File: src/rtl/sbox6_pkg.sv
// Shared types and GF arithmetic for the 6-bit power-map S-box layer.
// The field is GF(2)[x]/(x^6+x^3+1); the tower is GF(4)[y]/(y^3+w) with w^2=w+1.
package sbox6_pkg;

    localparam int WORD_W = 6;

    typedef enum logic [1:0] {IDLE, RUN, DRAIN, DONE} state_t;
    typedef logic [5:0] word_t;
    // GF(4) element {c1,c0} = c0 + c1*w
    typedef logic [1:0] gf4_t;

    function automatic gf4_t gf4_mul(input gf4_t a, input gf4_t b);
        gf4_t r;
        r[0] = (a[0] & b[0]) ^ (a[1] & b[1]);
        r[1] = (a[0] & b[1]) ^ (a[1] & b[0]) ^ (a[1] & b[1]);
        return r;
    endfunction

    function automatic gf4_t gf4_sq(input gf4_t a);
        return {a[1], a[0] ^ a[1]};
    endfunction

    function automatic gf4_t gf4_mulw(input gf4_t a);
        return {a[0] ^ a[1], a[1]};
    endfunction

    // Tower element packed as {a2,a1,a0} meaning a0 + a1*y + a2*y^2.
    // x has minimal polynomial x^6+x^3+1, so x^(k+3) = w*x^k and the change of
    // basis reduces to a bit permutation: a_k = b_k + w*b_(k+3).
    function automatic word_t to_tower(input word_t b);
        return {b[5], b[2], b[4], b[1], b[3], b[0]};
    endfunction

    function automatic word_t from_tower(input word_t t);
        return {t[5], t[3], t[1], t[4], t[2], t[0]};
    endfunction

    function automatic word_t t_mul(input word_t a, input word_t b);
        gf4_t c0, c1, c2;
        c0 = gf4_mul(a[1:0], b[1:0])
           ^ gf4_mulw(gf4_mul(a[3:2], b[5:4]) ^ gf4_mul(a[5:4], b[3:2]));
        c1 = gf4_mul(a[1:0], b[3:2]) ^ gf4_mul(a[3:2], b[1:0])
           ^ gf4_mulw(gf4_mul(a[5:4], b[5:4]));
        c2 = gf4_mul(a[1:0], b[5:4]) ^ gf4_mul(a[3:2], b[3:2]) ^ gf4_mul(a[5:4], b[1:0]);
        return {c2, c1, c0};
    endfunction

    // Squaring is linear: (a0 + a1 y + a2 y^2)^2 = a0^2 + w a2^2 y + a1^2 y^2
    function automatic word_t t_sq(input word_t a);
        return {gf4_sq(a[3:2]), gf4_mulw(gf4_sq(a[5:4])), gf4_sq(a[1:0])};
    endfunction

endpackage

File: src/rtl/sbox6_core.sv
// Combinational S-box core: y = x^34 in GF(2^6), computed in the GF((2^2)^3) tower
// as x^32 * x^2 (five linear squarings and one multiply).
module sbox6_core
    import sbox6_pkg::*;
(
    input  word_t x,
    output word_t y
);

    word_t t1, t2, t4, t8, t16, t32, t34;

    assign t1  = to_tower(x);
    assign t2  = t_sq(t1);
    assign t4  = t_sq(t2);
    assign t8  = t_sq(t4);
    assign t16 = t_sq(t8);
    assign t32 = t_sq(t16);
    assign t34 = t_mul(t32, t2);
    assign y   = from_tower(t34);

endmodule

File: src/rtl/sbox6_serial_layer.sv
// Serial S-box layer: substitutes LANES words per beat over NWORDS/LANES beats.
// Define SBOX_PIPE_EN to register core outputs before write-back (adds a DRAIN beat).
module sbox6_serial_layer
    import sbox6_pkg::*;
#(
    parameter int NWORDS = 16,
    parameter int LANES  = 1
) (
    input  logic                     clk,
    input  logic                     rst,
    input  logic                     in_valid,
    output logic                     in_ready,
    input  logic [WORD_W*NWORDS-1:0] in_data,
    output logic                     out_valid,
    input  logic                     out_ready,
    output logic [WORD_W*NWORDS-1:0] out_data,
    output logic                     busy
);

    localparam int SW    = WORD_W * NWORDS;
    localparam int LW    = WORD_W * LANES;
    localparam int B     = NWORDS / LANES;
    localparam int CNT_W = (B > 1) ? $clog2(B) : 1;

    generate
        if (LANES < 1) begin : g_bad_lanes_zero
            $error("sbox6_serial_layer: LANES must be at least 1");
        end else if ((NWORDS % LANES) != 0) begin : g_bad_lanes_div
            $error("sbox6_serial_layer: LANES must divide NWORDS");
        end
    endgenerate

    // Handshake: a transfer happens on a rising edge where valid and ready are both
    // high; valid never waits on ready, and only one side is open at a time.
    state_t           state_q, state_d;
    logic [CNT_W-1:0] cnt_q, cnt_d;
    logic [SW-1:0]    shreg_q, shreg_d;
    logic             in_ready_q, in_ready_d;
    logic             out_valid_q, out_valid_d;
    logic             busy_q, busy_d;
    logic [LW-1:0]    core_out;
    logic [LW-1:0]    wb;

    for (genvar l = 0; l < LANES; l++) begin : g_lane
        sbox6_core u_core (
            .x (shreg_q[WORD_W*l +: WORD_W]),
            .y (core_out[WORD_W*l +: WORD_W])
        );
    end

`ifdef SBOX_PIPE_EN
    logic [LW-1:0] pipe_q, pipe_d;
    // The first RUN beat writes back a stale pipe value; it is shifted out by the DRAIN beat.
    assign wb = pipe_q;
`else
    assign wb = core_out;
`endif

    always_comb begin
        state_d     = state_q;
        cnt_d       = cnt_q;
        shreg_d     = shreg_q;
        in_ready_d  = in_ready_q;
        out_valid_d = out_valid_q;
        busy_d      = busy_q;
`ifdef SBOX_PIPE_EN
        pipe_d      = pipe_q;
`endif
        case (state_q)
            IDLE: begin
                if (in_valid && in_ready_q) begin
                    shreg_d    = in_data;
                    cnt_d      = '0;
                    state_d    = RUN;
                    in_ready_d = 1'b0;
                    busy_d     = 1'b1;
                end
            end
            RUN: begin
                shreg_d               = shreg_q >> LW;
                shreg_d[SW-1 -: LW]   = wb;
                cnt_d                 = cnt_q + CNT_W'(1);
`ifdef SBOX_PIPE_EN
                pipe_d                = core_out;
`endif
                if (cnt_q == CNT_W'(B - 1)) begin
                    cnt_d = '0;
`ifdef SBOX_PIPE_EN
                    state_d = DRAIN;
`else
                    state_d     = DONE;
                    out_valid_d = 1'b1;
`endif
                end
            end
            DRAIN: begin
`ifdef SBOX_PIPE_EN
                shreg_d             = shreg_q >> LW;
                shreg_d[SW-1 -: LW] = wb;
                state_d             = DONE;
                out_valid_d         = 1'b1;
`else
                state_d     = IDLE;
                in_ready_d  = 1'b1;
                out_valid_d = 1'b0;
                busy_d      = 1'b0;
`endif
            end
            DONE: begin
                if (out_valid_q && out_ready) begin
                    state_d     = IDLE;
                    out_valid_d = 1'b0;
                    in_ready_d  = 1'b1;
                    busy_d      = 1'b0;
                end
            end
            default: begin
                state_d     = IDLE;
                cnt_d       = '0;
                in_ready_d  = 1'b1;
                out_valid_d = 1'b0;
                busy_d      = 1'b0;
            end
        endcase
    end

    always_ff @(posedge clk or posedge rst) begin
        if (rst) begin
            state_q     <= IDLE;
            cnt_q       <= '0;
            shreg_q     <= '0;
            in_ready_q  <= 1'b1;
            out_valid_q <= 1'b0;
            busy_q      <= 1'b0;
`ifdef SBOX_PIPE_EN
            pipe_q      <= '0;
`endif
        end else begin
            state_q     <= state_d;
            cnt_q       <= cnt_d;
            shreg_q     <= shreg_d;
            in_ready_q  <= in_ready_d;
            out_valid_q <= out_valid_d;
            busy_q      <= busy_d;
`ifdef SBOX_PIPE_EN
            pipe_q      <= pipe_d;
`endif
        end
    end

    assign in_ready  = in_ready_q;
    assign out_valid = out_valid_q;
    assign busy      = busy_q;
    assign out_data  = shreg_q;

endmodule
File: config.mk
export PLATFORM = ihp-sg13g2
export DESIGN_NAME = sbox6_serial_layer
export DESIGN_NICKNAME = d
export VERILOG_FILES = /design/src/rtl/sbox6_pkg.sv /design/src/rtl/sbox6_core.sv /design/src/rtl/sbox6_serial_layer.sv
export SDC_FILE = /design/constraint.sdc
export NUM_CORES = 1
export LEC_CHECK = 0
export BUFFER_PORTS_ARGS = -buffer_cell sg13g2_buf_2
export CAP_MARGIN = 10
export CORE_AREA = 25 25 146 208
export DETAILED_ROUTE_END_ITERATION = 6
export DIE_AREA = 0 0 171 233
export GPL_ROUTABILITY_DRIVEN = 1
export GPL_TIMING_DRIVEN = 0
export PLACE_DENSITY = 0.77
export SYNTH_ARGS = -nofsm -noshare
export SYNTH_HDL_FRONTEND = slang
export SYNTH_SLANG_ARGS = --single-unit
File: constraint.sdc
create_clock -name clk -period 2.23 [get_ports clk]
set_clock_uncertainty 0.2 [all_clocks]
set_input_delay 0.1115 -clock clk [delete_from_list [all_inputs] [get_ports clk]]
set_output_delay 0.1115 -clock clk [all_outputs]
set_load 0.005 [all_outputs]
# Word-level counts from Yosys, hierarchy flattened
# Index checks and enable logic that the tools add are counted.
# word_totals
reg_bits,105
elab_cells,131
# classes
n_eq_ne,7
add_sub_neg,1
bitwise,90
muxes,17
reduce_logical,10
# op_table
operator,n
case mux 96 bit (2 select lines),1
2-to-1 mux 96 bit,1
bitwise XOR 1 bit,49
bitwise AND 1 bit,35
bitwise XOR 2 bit,6
case mux 1 bit (3 select lines),3
AND reduction 3 bit,3
2-to-1 mux 4 bit,2
case mux 2 bit (4 select lines),1
case mux 4 bit (2 select lines),1
2-to-1 mux 2 bit,3
"inequality test 2 bit, second input constant",3
nonzero test 3 bit,2
2-to-1 mux 1 bit,5
"adder 4 x 1 -> 4 bit, second input constant",1
"equality test 2 bit, second input constant",2
"equality test 4 bit, second input constant",1
"equality test 2 x 1 -> 1 bit, second input constant",1
logical AND 1 bit,2
zero test 2 bit,1
AND reduction 2 bit,1
nonzero test 2 bit,1

# Depth between registers and ports, before layout
# Gate-level depths: netlist of the first run.
# logic_depth
depth_word,15
ltp_mapped,8
depth_no_buf,4

# Modules after synthesis
# From an unflattened synthesis of the first run, not the netlist that was laid out.
# unflattened
hier_cells,601
area_unflattened_um2,10058.9
# by_module_without_submodules
mod,cells_each,area_each_um2,instances
sbox6_serial_layer,571,9710.6,1
sbox6_core,30,348.3,1

# Worst setup path before layout of the first run
# Ideal clock, no wire load.
# synth_path
kind,register to register
startpoint,register state_q[1]
endpoint,"register shreg_q[17], in the netlist out_data[17]"
arrival_time_ps,822
required_time_ps,1908
path_stages_with_launch,8
path_slack_ps,1086
n_path_buf,4
cell_sequence,dfrbpq_1 -> buf_8 -> nand2b_2 -> buf_8 -> buf_16 -> buf_16 -> mux2_1 -> mux2_1
# synth_via
elab_chain_len,3
elab_cells_between_ends,6
# synth_lines
element,line,rtl
start: declaration,sbox6_serial_layer.sv:35,"state_t state_q, state_d;"
start signal: assignment,sbox6_serial_layer.sv:139,state_q <= state_d;
equality test 2 x 1 -> 1 bit or zero test 2 bit (tied branches),sbox6_serial_layer.sv:69,case (state_q)
nonzero test 2 bit (no source line) or inequality test 2 bit (tied branches),-,
AND reduction 2 bit (no source line),-,
end signal: assignment,sbox6_serial_layer.sv:141,shreg_q <= shreg_d;
end: declaration,sbox6_serial_layer.sv:37,"logic [SW-1:0] shreg_q, shreg_d;"
# Parallel ways exist; a longest one is shown, timed or not.
# A chain may end at the register's enable or synchronous reset.

# Worst setup path after layout of the first run
# layout_path
startpoint,register state_q[1]
endpoint,"register shreg_q[16], in the netlist out_data[16]"
# The elaborated chain is that of the path after synthesis.

==> run_results.csv, run 1 <==
group,metric,value,unit
critical_path,cp_max_fo,8,
routing,route.metal4.wl,1130,um
critical_path,crit_path_end_kind,"register",
timing,fin_crit,2.05,ns
clocking,clk_latency,0.30,ns
routing,firstDrtPassIters,4,
run,drv_cap,0,
power,powerDensity,798,mW/mm^2
power,sw_frac_of_total,0.268,
outcome,violations,"fanout limit",
power,p_comb_frac,0.465,
floorplanning,die_w,171,um
cells_and_area,fillerInstances,912,
cells_and_area,seqCellArea,0.00514,sq mm
cells_and_area,final_common_cell,"buf_2",
cells_and_area,multi_input_area,0.00420,sq mm
timing,fmax,0.488,GHz
yosys,synth.distinct_cells,29,
clocking,clock_path_buffers,2,
power,pwr-share-clk,0.141,
power,ir_drop,16.1,mV
outcome,status,"finished, violations left",
global_route,grt_overflow,0,
cells_and_area,insertedDiodeCount,0,
cells_and_area,final_cell_mix,"206 x buf_2, 182 x mux2_1, 105 x dfrbpq_1",
place,hpwl,21000,um
clocking,cts_buffers,17,
critical_path,r2r-start,"state_q[1]$_DFFE_PP0P_",
timing,drv_fanout,1,
place,port_buffers,198,
critical_path,cp.arrival,2.03,ns
critical_path,rr_endpoint,"out_data[16]$_DFFE_PP0P_",
floorplanning,rows,48,
timing,rsz0062_at_grt,"false",
clocking,clock-root-buffer,"buf_8",
routing,routedWlPerCell,35.8,um
clocking,htree_num_levels,4,
critical_path,start_kind,"register",
clocking,clk_pin_slew,0.03,ns
yosys,synth_area_per_cell,23.9,sq um
timing,relSlewSlack,0.892,
floorplanning,start_util,0.457,
cells_and_area,nets,880,
timing,setup_tns,0,ns
floorplanning,die-area,0.0398,sq mm
global_route,grt_max_degree,17,
routing,wl_metal3,10700,um
timing,finalHoldViolCount,0,
yosys,ys_warn_count,1,
cells_and_area,areaGrowthSynthToFinish,45.3,%
floorplanning,core_area,0.0219,sq mm
routing,wl_metal2,16300,um
global_route,grt_pass1_vias,5020,
power,power,11600,uW
yosys,syn-cell-area,0.0100,sq mm
routing,drc,0,
power,power_leakage,0.621,uW
critical_path,critPathLaunch,"state_q[1]$_DFFE_PP0P_",
critical_path,rrSetupSlack,0.18,ns
clocking,cts_setup_buffers,0,
yosys,synthCells,418,
power,p_int,8480,uW
timing,worst_pin_slew,0.272,ns
critical_path,crit_end,"out_data[16]$_DFFE_PP0P_",
timing,slew_viol_final,0,
yosys,yosysSeqAreaShare,0.514,
power,share_seq_of_total_power,0.394,
floorplanning,die_y,233,um
yosys,synthesis.nets,518,
clocking,cts_sinks,105,
clocking,cts_tree,"built",
routing,dr_total_vias,4764,
timing,setup_viol,0,
critical_path,ff2ff_path_depth,11,
routing,ant_nets,0,
global_route,antenna_found_initial,0,
critical_path,critPathKind,"register to register",
place,place_congestion,0.584,
routing,avgViaCountPerCell,6.07,
yosys,synth-seq-cells,105,
floorplanning,ios,199,
routing,drt-total-wl,28100,um
global_route,grt_usage,0.0952,
routing,drt_iter0_drc,345,
critical_path,cp.required,2.21,ns
floorplanning,n_tap_cell,0,
hold_path,min_path_type,"register to register",
timing,period_share,0.919,
cells_and_area,drive_above_1_share,0.318,
global_route,grt_pass1_wl,41200,um
power,p_switching,3110,uW
==> what timing repair did <==
action	4_1_cts	5_1_grt
hold endpoints to repair	101	0
endpoints found under the setup margin	7	29
hold buffers	98	0
resized for setup	1	2
==> state kept, by name (all words and copies together) (netlist names) <==
register,cells
busy,1
cnt_q,4
in_ready,1
out_data,96
out_valid,1
state_q,2
==> power groups by stage <==
| stage | clock network [uW] | logic, uW | registers (uW) |
|---|---|---|---|
| 3_5_place_dp | 0 | 5240 | 4560 |
| 3_3_place_gp | 0 | 4930 | 4540 |
| 6_report | 1640 | 5390 | 4560 |
| 5_1_grt | 1720 | 5780 | 4650 |
| 4_1_cts | 1660 | 5380 | 4550 |
| 2_1_floorplan | 0 | 3670 | 4440 |
==> layout make-up <==
class,count,area share
clock buffers,17,0.0516
inverters,9,0.00350
multi-input cells,273,0.289
plain buffers,31,0.0418
clock inverters,7,0.00262
repair buffers,343,0.258
flip-flops and latches,105,0.354
==> cells in the mapped netlist <==
| library cell | count | area share |
|---|---|---|
| nand2b_1 | 5 | 0.0045 |
| nand4_1 | 3 | 0.0033 |
| buf_1 | 2 | 0.0015 |
| buf_8 | 5 | 0.012 |
| and4_1 | 1 | 0.0015 |
| nand3_1 | 1 | 0.00091 |
| a221oi_1 | 1 | 0.0015 |
| xnor2_1 | 4 | 0.0058 |
| nor2b_2 | 1 | 0.0013 |
| nor2b_1 | 7 | 0.0064 |
| o21ai_1 | 11 | 0.010 |
| a21oi_1 | 11 | 0.010 |
| nor2_1 | 8 | 0.0058 |
| and2_1 | 3 | 0.0027 |
| or2_1 | 1 | 0.00091 |
| mux2_1 | 182 | 0.33 |
| nor3_1 | 1 | 0.00091 |
| a21o_1 | 1 | 0.0013 |
| nand2b_2 | 1 | 0.0015 |
| nand3b_1 | 3 | 0.0038 |
| xor2_1 | 5 | 0.0073 |
| buf_2 | 5 | 0.0045 |
| nand2_1 | 13 | 0.0094 |
| dfrbpq_1 | 105 | 0.51 |
| and3_1 | 1 | 0.0013 |
| a22oi_1 | 9 | 0.0098 |
| buf_16 | 5 | 0.023 |
| buf_4 | 14 | 0.020 |
| inv_1 | 9 | 0.0049 |
==> cell families after synthesis <==
logic type | after synthesis | synth area share
xor+xnor | 9 | 0.0131
flops | 105 | 0.514
simple gates | 49 | 0.0441
compound gates | 33 | 0.0324
mux | 182 | 0.330
buf+inv | 40 | 0.0657
==> layer usage <==
metal | GRT usage | part of all wire
Metal3 | 0.128 | 0.38
Metal2 | 0.264 | 0.58
Metal5 | 0 | 0.00021
Metal4 | 0.00279 | 0.040
==> worst min path at each step <==
stage | end | cells after the start | from
after floorplan | out_data[91]$_DFFE_PP0P_ | 2 | in_data[91]
after global placement | busy$_DFFE_PP0P_ | 2 | busy$_DFFE_PP0P_
after detailed placement | busy$_DFFE_PP0P_ | 2 | busy$_DFFE_PP0P_
after CTS | busy$_DFFE_PP0P_ | 2 | busy$_DFFE_PP0P_
after global routing | out_data[38]$_DFFE_PP0P_ | 1 | out_data[38]$_DFFE_PP0P_
final | busy$_DFFE_PP0P_ | 2 | busy$_DFFE_PP0P_
==> metrics by stage <==
stage          hold WS (ns)  area (sq um)  utilization  cells  setup slack (ns)
6_report              0.113         14500        0.665    785             0.180
5_1_grt               0.142         14500        0.665    785            0.0527
4_1_cts               0.111         14500        0.665    785            0.0531
3_5_place_dp          0.101         12100        0.555    663           -0.0550
3_3_place_gp         0.0909         11800        0.540    616             0.377
2_1_floorplan        0.0389         10000            -    418             0.792
==> critical path: stages (launching register included) <==
cell	delay [ns]
dfrbpq_1	0.19
buf_8	0.08
buf_1	0.16
inv_1	0.13
o21ai_1	0.07
buf_4	0.12
buf_2	0.17
buf_8	0.12
buf_1	0.20
buf_8	0.14
buf_2	0.15
mux2_1	0.19
Note: power is estimated with default switching activity, not from simulation.
==> run 2: changes to the inputs <==
--- a/config.mk
+++ b/config.mk
@@ -7,12 +7,11 @@
 export LEC_CHECK = 0
 export BUFFER_PORTS_ARGS = -buffer_cell sg13g2_buf_2
 export CAP_MARGIN = 10
-export CORE_AREA = 25 25 146 208
+export CORE_AREA = 25 25 167 240
 export DETAILED_ROUTE_END_ITERATION = 6
-export DIE_AREA = 0 0 171 233
+export DIE_AREA = 0 0 192 265
 export GPL_ROUTABILITY_DRIVEN = 1
 export GPL_TIMING_DRIVEN = 0
-export PLACE_DENSITY = 0.77
 export SYNTH_ARGS = -nofsm -noshare
 export SYNTH_HDL_FRONTEND = slang
 export SYNTH_SLANG_ARGS = --single-unit
==> run 2 against run 1 <==
Compared with the run above:
- the run still ends with fanout limit unresolved
- setup slack worse by 0.022 ns
- final cell count is 0.13% lower
- wire length shrank 3.0%
- global-route usage is 2.4 points lower
- combinational power shrank 2%
- worst hold slack worse by 0.078 ns
- register-to-register slack worse by 0.02 ns
- cell area about the same
- sequential cell count unchanged
- sequential power about the same
- critical path type unchanged
==> run_results.csv, run 2 (synthesis gave the netlist of run 1 again) <==
group,metric,value,unit
outcome,status,"finished, violations left",
outcome,violations,"fanout limit",
global_route,grt_pass1_vias,4999,
critical_path,crit_chain,"buf_8 -> buf_1 -> inv_1 -> o21ai_1 -> buf_4 -> buf_2 -> buf_8 -> buf_1 -> buf_8 -> buf_2 -> mux2_1",
timing,period_share,0.929,
critical_path,cp.required,2.21,ns
timing,worst_pin_slew,0.301,ns
run,drv_cap,0,
critical_path,r2r-start,"state_q[1]$_DFFE_PP0P_",
floorplanning,die_y,265,um
routing,drc,0,
routing,drt_iter0_drc,265,
timing,fin_crit,2.07,ns
timing,slew_viol_final,0,
place,place_congestion,0.571,
cells_and_area,final_common_cell,"buf_2",
routing,avgViaCountPerCell,5.94,
place,hpwl,21500,um
routing,ant_nets,0,
critical_path,path_delay_family,"buffers and inverters",
global_route,grt_overflow,0,
floorplanning,die-area,0.0509,sq mm
timing,layout_setup_ws,0.158,ns
power,power_leakage,1.11,uW
timing,fmax,0.483,GHz
critical_path,cp.arrival,2.05,ns
power,powerDensity,791,mW/mm^2
timing,rsz0062_at_grt,"false",
timing,finalHoldViolCount,0,
critical_path,crit_path_frequent_cell,"buf_8",
floorplanning,die_w,192,um
clocking,clk_pin_slew,0.03,ns
routing,firstDrtPassIters,4,
critical_path,slowest_delay,0.22,ns
critical_path,critPathLaunch,"state_q[1]$_DFFE_PP0P_",
critical_path,start_kind,"register",
cells_and_area,insertedDiodeCount,0,
global_route,antenna_found_initial,0,
cells_and_area,design_area,0.0145,sq mm
critical_path,crit_buf_inv,9,
global_route,grt_usage,0.0716,
place,place_ws,-0.0865,ns
routing,routedWlPerCell,34.8,um
clocking,clock_path_buffers,2,
routing,dr_total_vias,4657,
critical_path,cp_max_fo,8,
cells_and_area,largest_reg_flops,96,
cells_and_area,drive_above_1_share,0.319,
place,port_buffers,198,
floorplanning,ios,199,
power,ir_drop,5.17,mV
timing,drv_fanout,1,
clocking,clk_latency,0.29,ns
cells_and_area,nets,879,
floorplanning,start_util,0.335,
critical_path,cp_slowest_cell,"buf_1",
clocking,htree_num_levels,4,
clocking,clock-root-buffer,"buf_8",
timing,setup_viol,0,
place,placed_area,0.0121,sq mm
routing,drt-total-wl,27300,um
clocking,cts_setup_buffers,0,
critical_path,critPathKind,"register to register",
cells_and_area,final_cell_mix,"206 x buf_2, 182 x mux2_1, 105 x dfrbpq_1",
global_route,grt_max_degree,17,
clocking,cts_buffers,17,
floorplanning,core_area,0.0299,sq mm
clocking,cts_sinks,105,
floorplanning,rows,56,
floorplanning,n_tap_cell,0,
global_route,grt_pass1_wl,39500,um
critical_path,crit_path_end_kind,"register",
timing,relSlewSlack,0.880,
cells_and_area,areaGrowthSynthToFinish,45.3,%
clocking,cts_tree,"built",
hold_path,min_path_type,"primary input to async pin",
## run 2: cell types whose count changed in the layout (fill, tap and decap cells not counted)
cell   previous run  this run
buf_1            46        45
## run 2: power breakdown
part | internal (uW) | switching, uW | total [uW]
registers | 4050 | 507 | 4560
clock network | 1080 | 568 | 1650
logic | 3350 | 1930 | 5270
total | 8480 | 3000 | 11500
## run 2: what timing repair did
item / 4_1_cts / 5_1_grt
endpoints found under the hold margin: 101 / 0
gates cloned: 0 / 0
endpoints found under the setup margin: 7 / 29
pin swaps: 0 / 0
hold buffers: 98 / 0
resized for setup: 1 / 2
## run 2: final timing paths
kind,to,slack (ns),cells past startpoint
hold / removal,out_data[64]$_DFFE_PP0P_,0.04,3
setup reg to reg,out_data[16]$_DFFE_PP0P_,0.16,11
hold reg to reg,cnt_q[2]$_DFFE_PP0P_,0.12,1
setup / recovery,out_data[16]$_DFFE_PP0P_,0.16,11
max in group asynchronous,cnt_q[0]$_DFFE_PP0P_,0.89,6
min in group clk,cnt_q[2]$_DFFE_PP0P_,0.12,1
## run 2: final cells by class
cell class                      instances  area, sq um
Buffer                                 31          608
Inverter                                9         50.8
Sequential cell                       105         5140
Clock inverter                          7         38.1
Timing Repair Buffer                  342         3740
Clock buffer                           17          749
Fill cell                            1608        15300
Multi-Input combinational cell        273         4200
## run 2: routing by layer
layer   track usage  part of all wire  routed length (um)
Metal5            0           0.00088                  24
Metal2        0.186              0.55               15000
Metal3        0.107              0.42               11500
Metal4      0.00194             0.025                 693
## run 2: worst register-to-register path, delay by kind of cell (launching register included)
family                 cells  stage delay [ns]
AO/OA/AOI/OAI              1             0.07
buffers and inverters      9             1.31
flip-flops                 1             0.18
multiplexers               1             0.19
## run 2: metrics by stage
stage | setup TNS (ns) | instances | utilization | hold slack, ns | total power [uW]
floorplan | 0 | 418 | - | 0.0389 | 8110
global placement | 0 | 616 | 0.395 | 0.0929 | 9550
detailed placement | -0.435 | 662 | 0.406 | 0.111 | 9800
CTS | 0 | 784 | 0.486 | 0.0497 | 11600
global route | 0 | 784 | 0.486 | 0.0611 | 12100
finish | 0 | 784 | 0.486 | 0.0356 | 11500
==> run 3: changes to the inputs <==
--- a/config.mk
+++ b/config.mk
@@ -5,11 +5,13 @@
 export SDC_FILE = /design/constraint.sdc
 export NUM_CORES = 1
 export LEC_CHECK = 0
+export ABC_AREA = 1
+export ABC_CLOCK_PERIOD_IN_PS = 2230
 export BUFFER_PORTS_ARGS = -buffer_cell sg13g2_buf_2
 export CAP_MARGIN = 10
-export CORE_AREA = 25 25 167 240
+export CORE_AREA = 25 25 170 245
 export DETAILED_ROUTE_END_ITERATION = 6
-export DIE_AREA = 0 0 192 265
+export DIE_AREA = 0 0 195 270
 export GPL_ROUTABILITY_DRIVEN = 1
 export GPL_TIMING_DRIVEN = 0
 export SYNTH_ARGS = -nofsm -noshare
==> run 3 against run 2 <==
Compared with the run above:
- the run still ends with fanout limit unresolved
- fmax increased by 6.2%
- first-iteration DRC count increased by 30%
- synthesized cell count increased by 74%
- setup slack improved by 0.12 ns
- area after synthesis increased by 5.8%
- wire length increased by 18%
- final cell count increased by 41%
- core utilization increased by 0.18 points
- critical path type unchanged
- largest power group unchanged
- highest routed layer unchanged
==> run_results.csv, run 3 <==
group,metric,value,unit
critical_path,cp.arrival,1.93,ns
clocking,cts_setup_buffers,0,
yosys,post-synth-top-count-cell,"nand2_1",
timing,relSlewSlack,0.831,
floorplanning,ios,199,
clocking,cts_buffers,17,
power,powerDensity,720,mW/mm^2
floorplanning,core_area,0.0311,sq mm
timing,fmax,0.513,GHz
critical_path,cp_max_fo,8,
timing,worst_pin_slew,0.423,ns
cells_and_area,post-route-util,0.488,
critical_path,crit_path_frequent_cell,"buf_8",
place,hpwl,25200,um
timing,fin_crit,1.95,ns
timing,drv_fanout,1,
clocking,cts_tree,"built",
critical_path,start_kind,"register",
floorplanning,n_tap_cell,0,
cells_and_area,nets,1201,
yosys,ys_warn_count,1,
clocking,clock_path_buffers,2,
yosys,ys.flop_type,"dfrbpq_1",
global_route,grt_overflow,0,
critical_path,crit_buf_inv,8,
yosys,synth_mux_area_frac,0,
critical_path,critPathKind,"register to register",
cells_and_area,drive_above_1_share,0.247,
yosys,synthCells,727,
cells_and_area,final_cell_mix,"218 x buf_2, 132 x nand2_1, 112 x inv_1",
floorplanning,rows,57,
critical_path,crit_chain,"buf_8 -> inv_8 -> nor2_2 -> buf_8 -> buf_2 -> buf_8 -> buf_2 -> buf_4 -> buf_1 -> nand3_1 -> nand2_1 -> nand2_1",
routing,drt_iter0_drc,345,
cells_and_area,instances_no_fill,1106,
yosys,synth_area_per_cell,14.5,sq um
yosys,synth-xor-area-share,0.0206,
yosys,synth-simple-area-share,0.173,
yosys,synth_compound_area_frac,0.177,
yosys,yosys.area.top_type_share,0.486,
routing,firstDrtPassIters,5,
place,place_congestion,0.555,
timing,period_share,0.875,
floorplanning,start_util,0.340,
yosys,syn-cell-area,0.0106,sq mm
routing,dr_total_vias,6187,
cells_and_area,largest_reg_flops,96,
cells_and_area,final_common_cell,"buf_2",
global_route,grt_max_degree,17,
cells_and_area,insertedDiodeCount,0,
power,ir_drop,10.5,mV
yosys,synthesis.nets,827,
timing,finalHoldViolCount,0,
timing,layout_setup_ws,0.279,ns
clocking,htree_num_levels,4,
power,power,10900,uW
yosys,synth-seq-cells,105,
clocking,cts_sinks,105,
routing,drc,0,
yosys,synth.distinct_cells,25,
timing,slew_viol_final,0,
clocking,clk_latency,0.30,ns
routing,routedWlPerCell,29.1,um
place,placedCellCount,984,
global_route,grt_usage,0.0812,
critical_path,crit_path_end_kind,"register",
timing,setup_tns,0,ns
routing,route.metal4.wl,1220,um
outcome,status,"finished, violations left",
global_route,grt_pass1_wl,47700,um
outcome,violations,"fanout limit",
cells_and_area,areaGrowthSynthToFinish,43.7,%
routing,wl_metal3,13400,um
yosys,synth_top_cell_by_area,"dfrbpq_1",
clocking,clock-root-buffer,"buf_8",
critical_path,path_delay_family,"buffers and inverters",
yosys,synth_comb_area_leader,"compound AO/OA/AOI/OAI gates",
global_route,antenna_found_initial,0,
critical_path,cp_slowest_cell,"buf_1",
hold_path,min_path_type,"primary input to async pin",
critical_path,slowest_delay,0.21,ns
floorplanning,die_w,195,um
routing,ant_nets,0,
place,place_ws,-0.0386,ns
routing,avgViaCountPerCell,5.59,
floorplanning,die-area,0.0527,sq mm
clocking,clk_pin_slew,0.03,ns
critical_path,cp.required,2.21,ns
run,drv_cap,0,
floorplanning,die_y,270,um
timing,setup_viol,0,
global_route,grt_pass1_vias,6363,
place,port_buffers,198,
routing,wl_metal2,17600,um
yosys,yosysSeqAreaShare,0.486,
power,power_leakage,1.12,uW
routing,drt-total-wl,32200,um
timing,rsz0062_at_grt,"false",
yosys,synth_common_cells,"132 x nand2_1, 106 x inv_1, 105 x dfrbpq_1",
yosys,synthTopCellsByArea,"dfrbpq_1 49%, nand2_1 9.1%, o21ai_1 8.8%",
-- run 3: changes by cell type after synthesis, sizes merged, moves of 5 or more --
cell,before,now
mux2,182,0
nand2,13,132
inv,9,108
o21ai,11,103
nor2,8,98
a21oi,11,96
buf,31,49
xnor2,4,13
a22oi,9,1
nor2b,8,0
nand3,1,6
-- run 3: metrics by stage --
stage | cell area [sq um] | hold WS (ns)
after floorplan | 10600 | 0.0656
after global placement | 12400 | 0.0754
after detailed placement | 12800 | 0.0805
after CTS | 15200 | 0.0708
after global routing | 15200 | 0.0721
final | 15200 | 0.0581
-- run 3: cell type report --
cell class              count  area [sq um]
plain buffers              49           902
clock buffers              17           749
clock inverters             7          38.1
fillers                  1814         15900
inverters                 108           604
multi-input cells         465          3930
flip-flops and latches    105          5140
repair buffers            355          3830
-- run 3: worst min-delay path, cell delays in order --
cell and delay, ns:
buf_2 0.06, inv_2 0.03, buf_1 0.19
-- run 3: path summary, 6_finish.rpt --
kind | startpoint | end | slack (ns) | cells after the start
worst max-delay path | state_q[0]$_DFFE_PP0P_ | out_data[92]$_DFFE_PP0P_ | 0.28 | 12
worst min-delay path | rst | out_data[70]$_DFFE_PP0P_ | 0.06 | 3
worst max register to register | state_q[0]$_DFFE_PP0P_ | out_data[92]$_DFFE_PP0P_ | 0.28 | 12
worst min register to register | cnt_q[2]$_DFFE_PP0P_ | cnt_q[2]$_DFFE_PP0P_ | 0.09 | 2
max in group asynchronous | rst | busy$_DFFE_PP0P_ | 0.89 | 6
min in group clk | cnt_q[2]$_DFFE_PP0P_ | cnt_q[2]$_DFFE_PP0P_ | 0.09 | 2
-- run 3: cell families after synthesis --
| family | Yosys count |
|---|---|
| simple gates | 246 |
| buf+inv | 157 |
| compound gates | 204 |
| xor+xnor | 15 |
| flops | 105 |
-- run 3: power by group --
part	switching, uW	total [uW]	internal [uW]
registers	321	4270	3950
clock network	590	1670	1080
logic	2760	5000	2230
total	3680	10900	7270
-- run 3: layer usage --
| metal | vias up | part of all wire | GRT usage |
|---|---|---|---|
| Metal1 | 3131 | - | - |
| Metal2 | 2864 | 0.54 | 0.219 |
| Metal3 | 187 | 0.42 | 0.117 |
| Metal4 | 5 | 0.038 | 0.000667 |
| Metal5 | - | 0.00062 | 0 |
-- run 3: repair_timing --
action	4_1_cts	5_1_grt
setup endpoints to repair	2	1
hold buffers	98	0
hold endpoints to repair	101	0
gates resized for setup	1	1
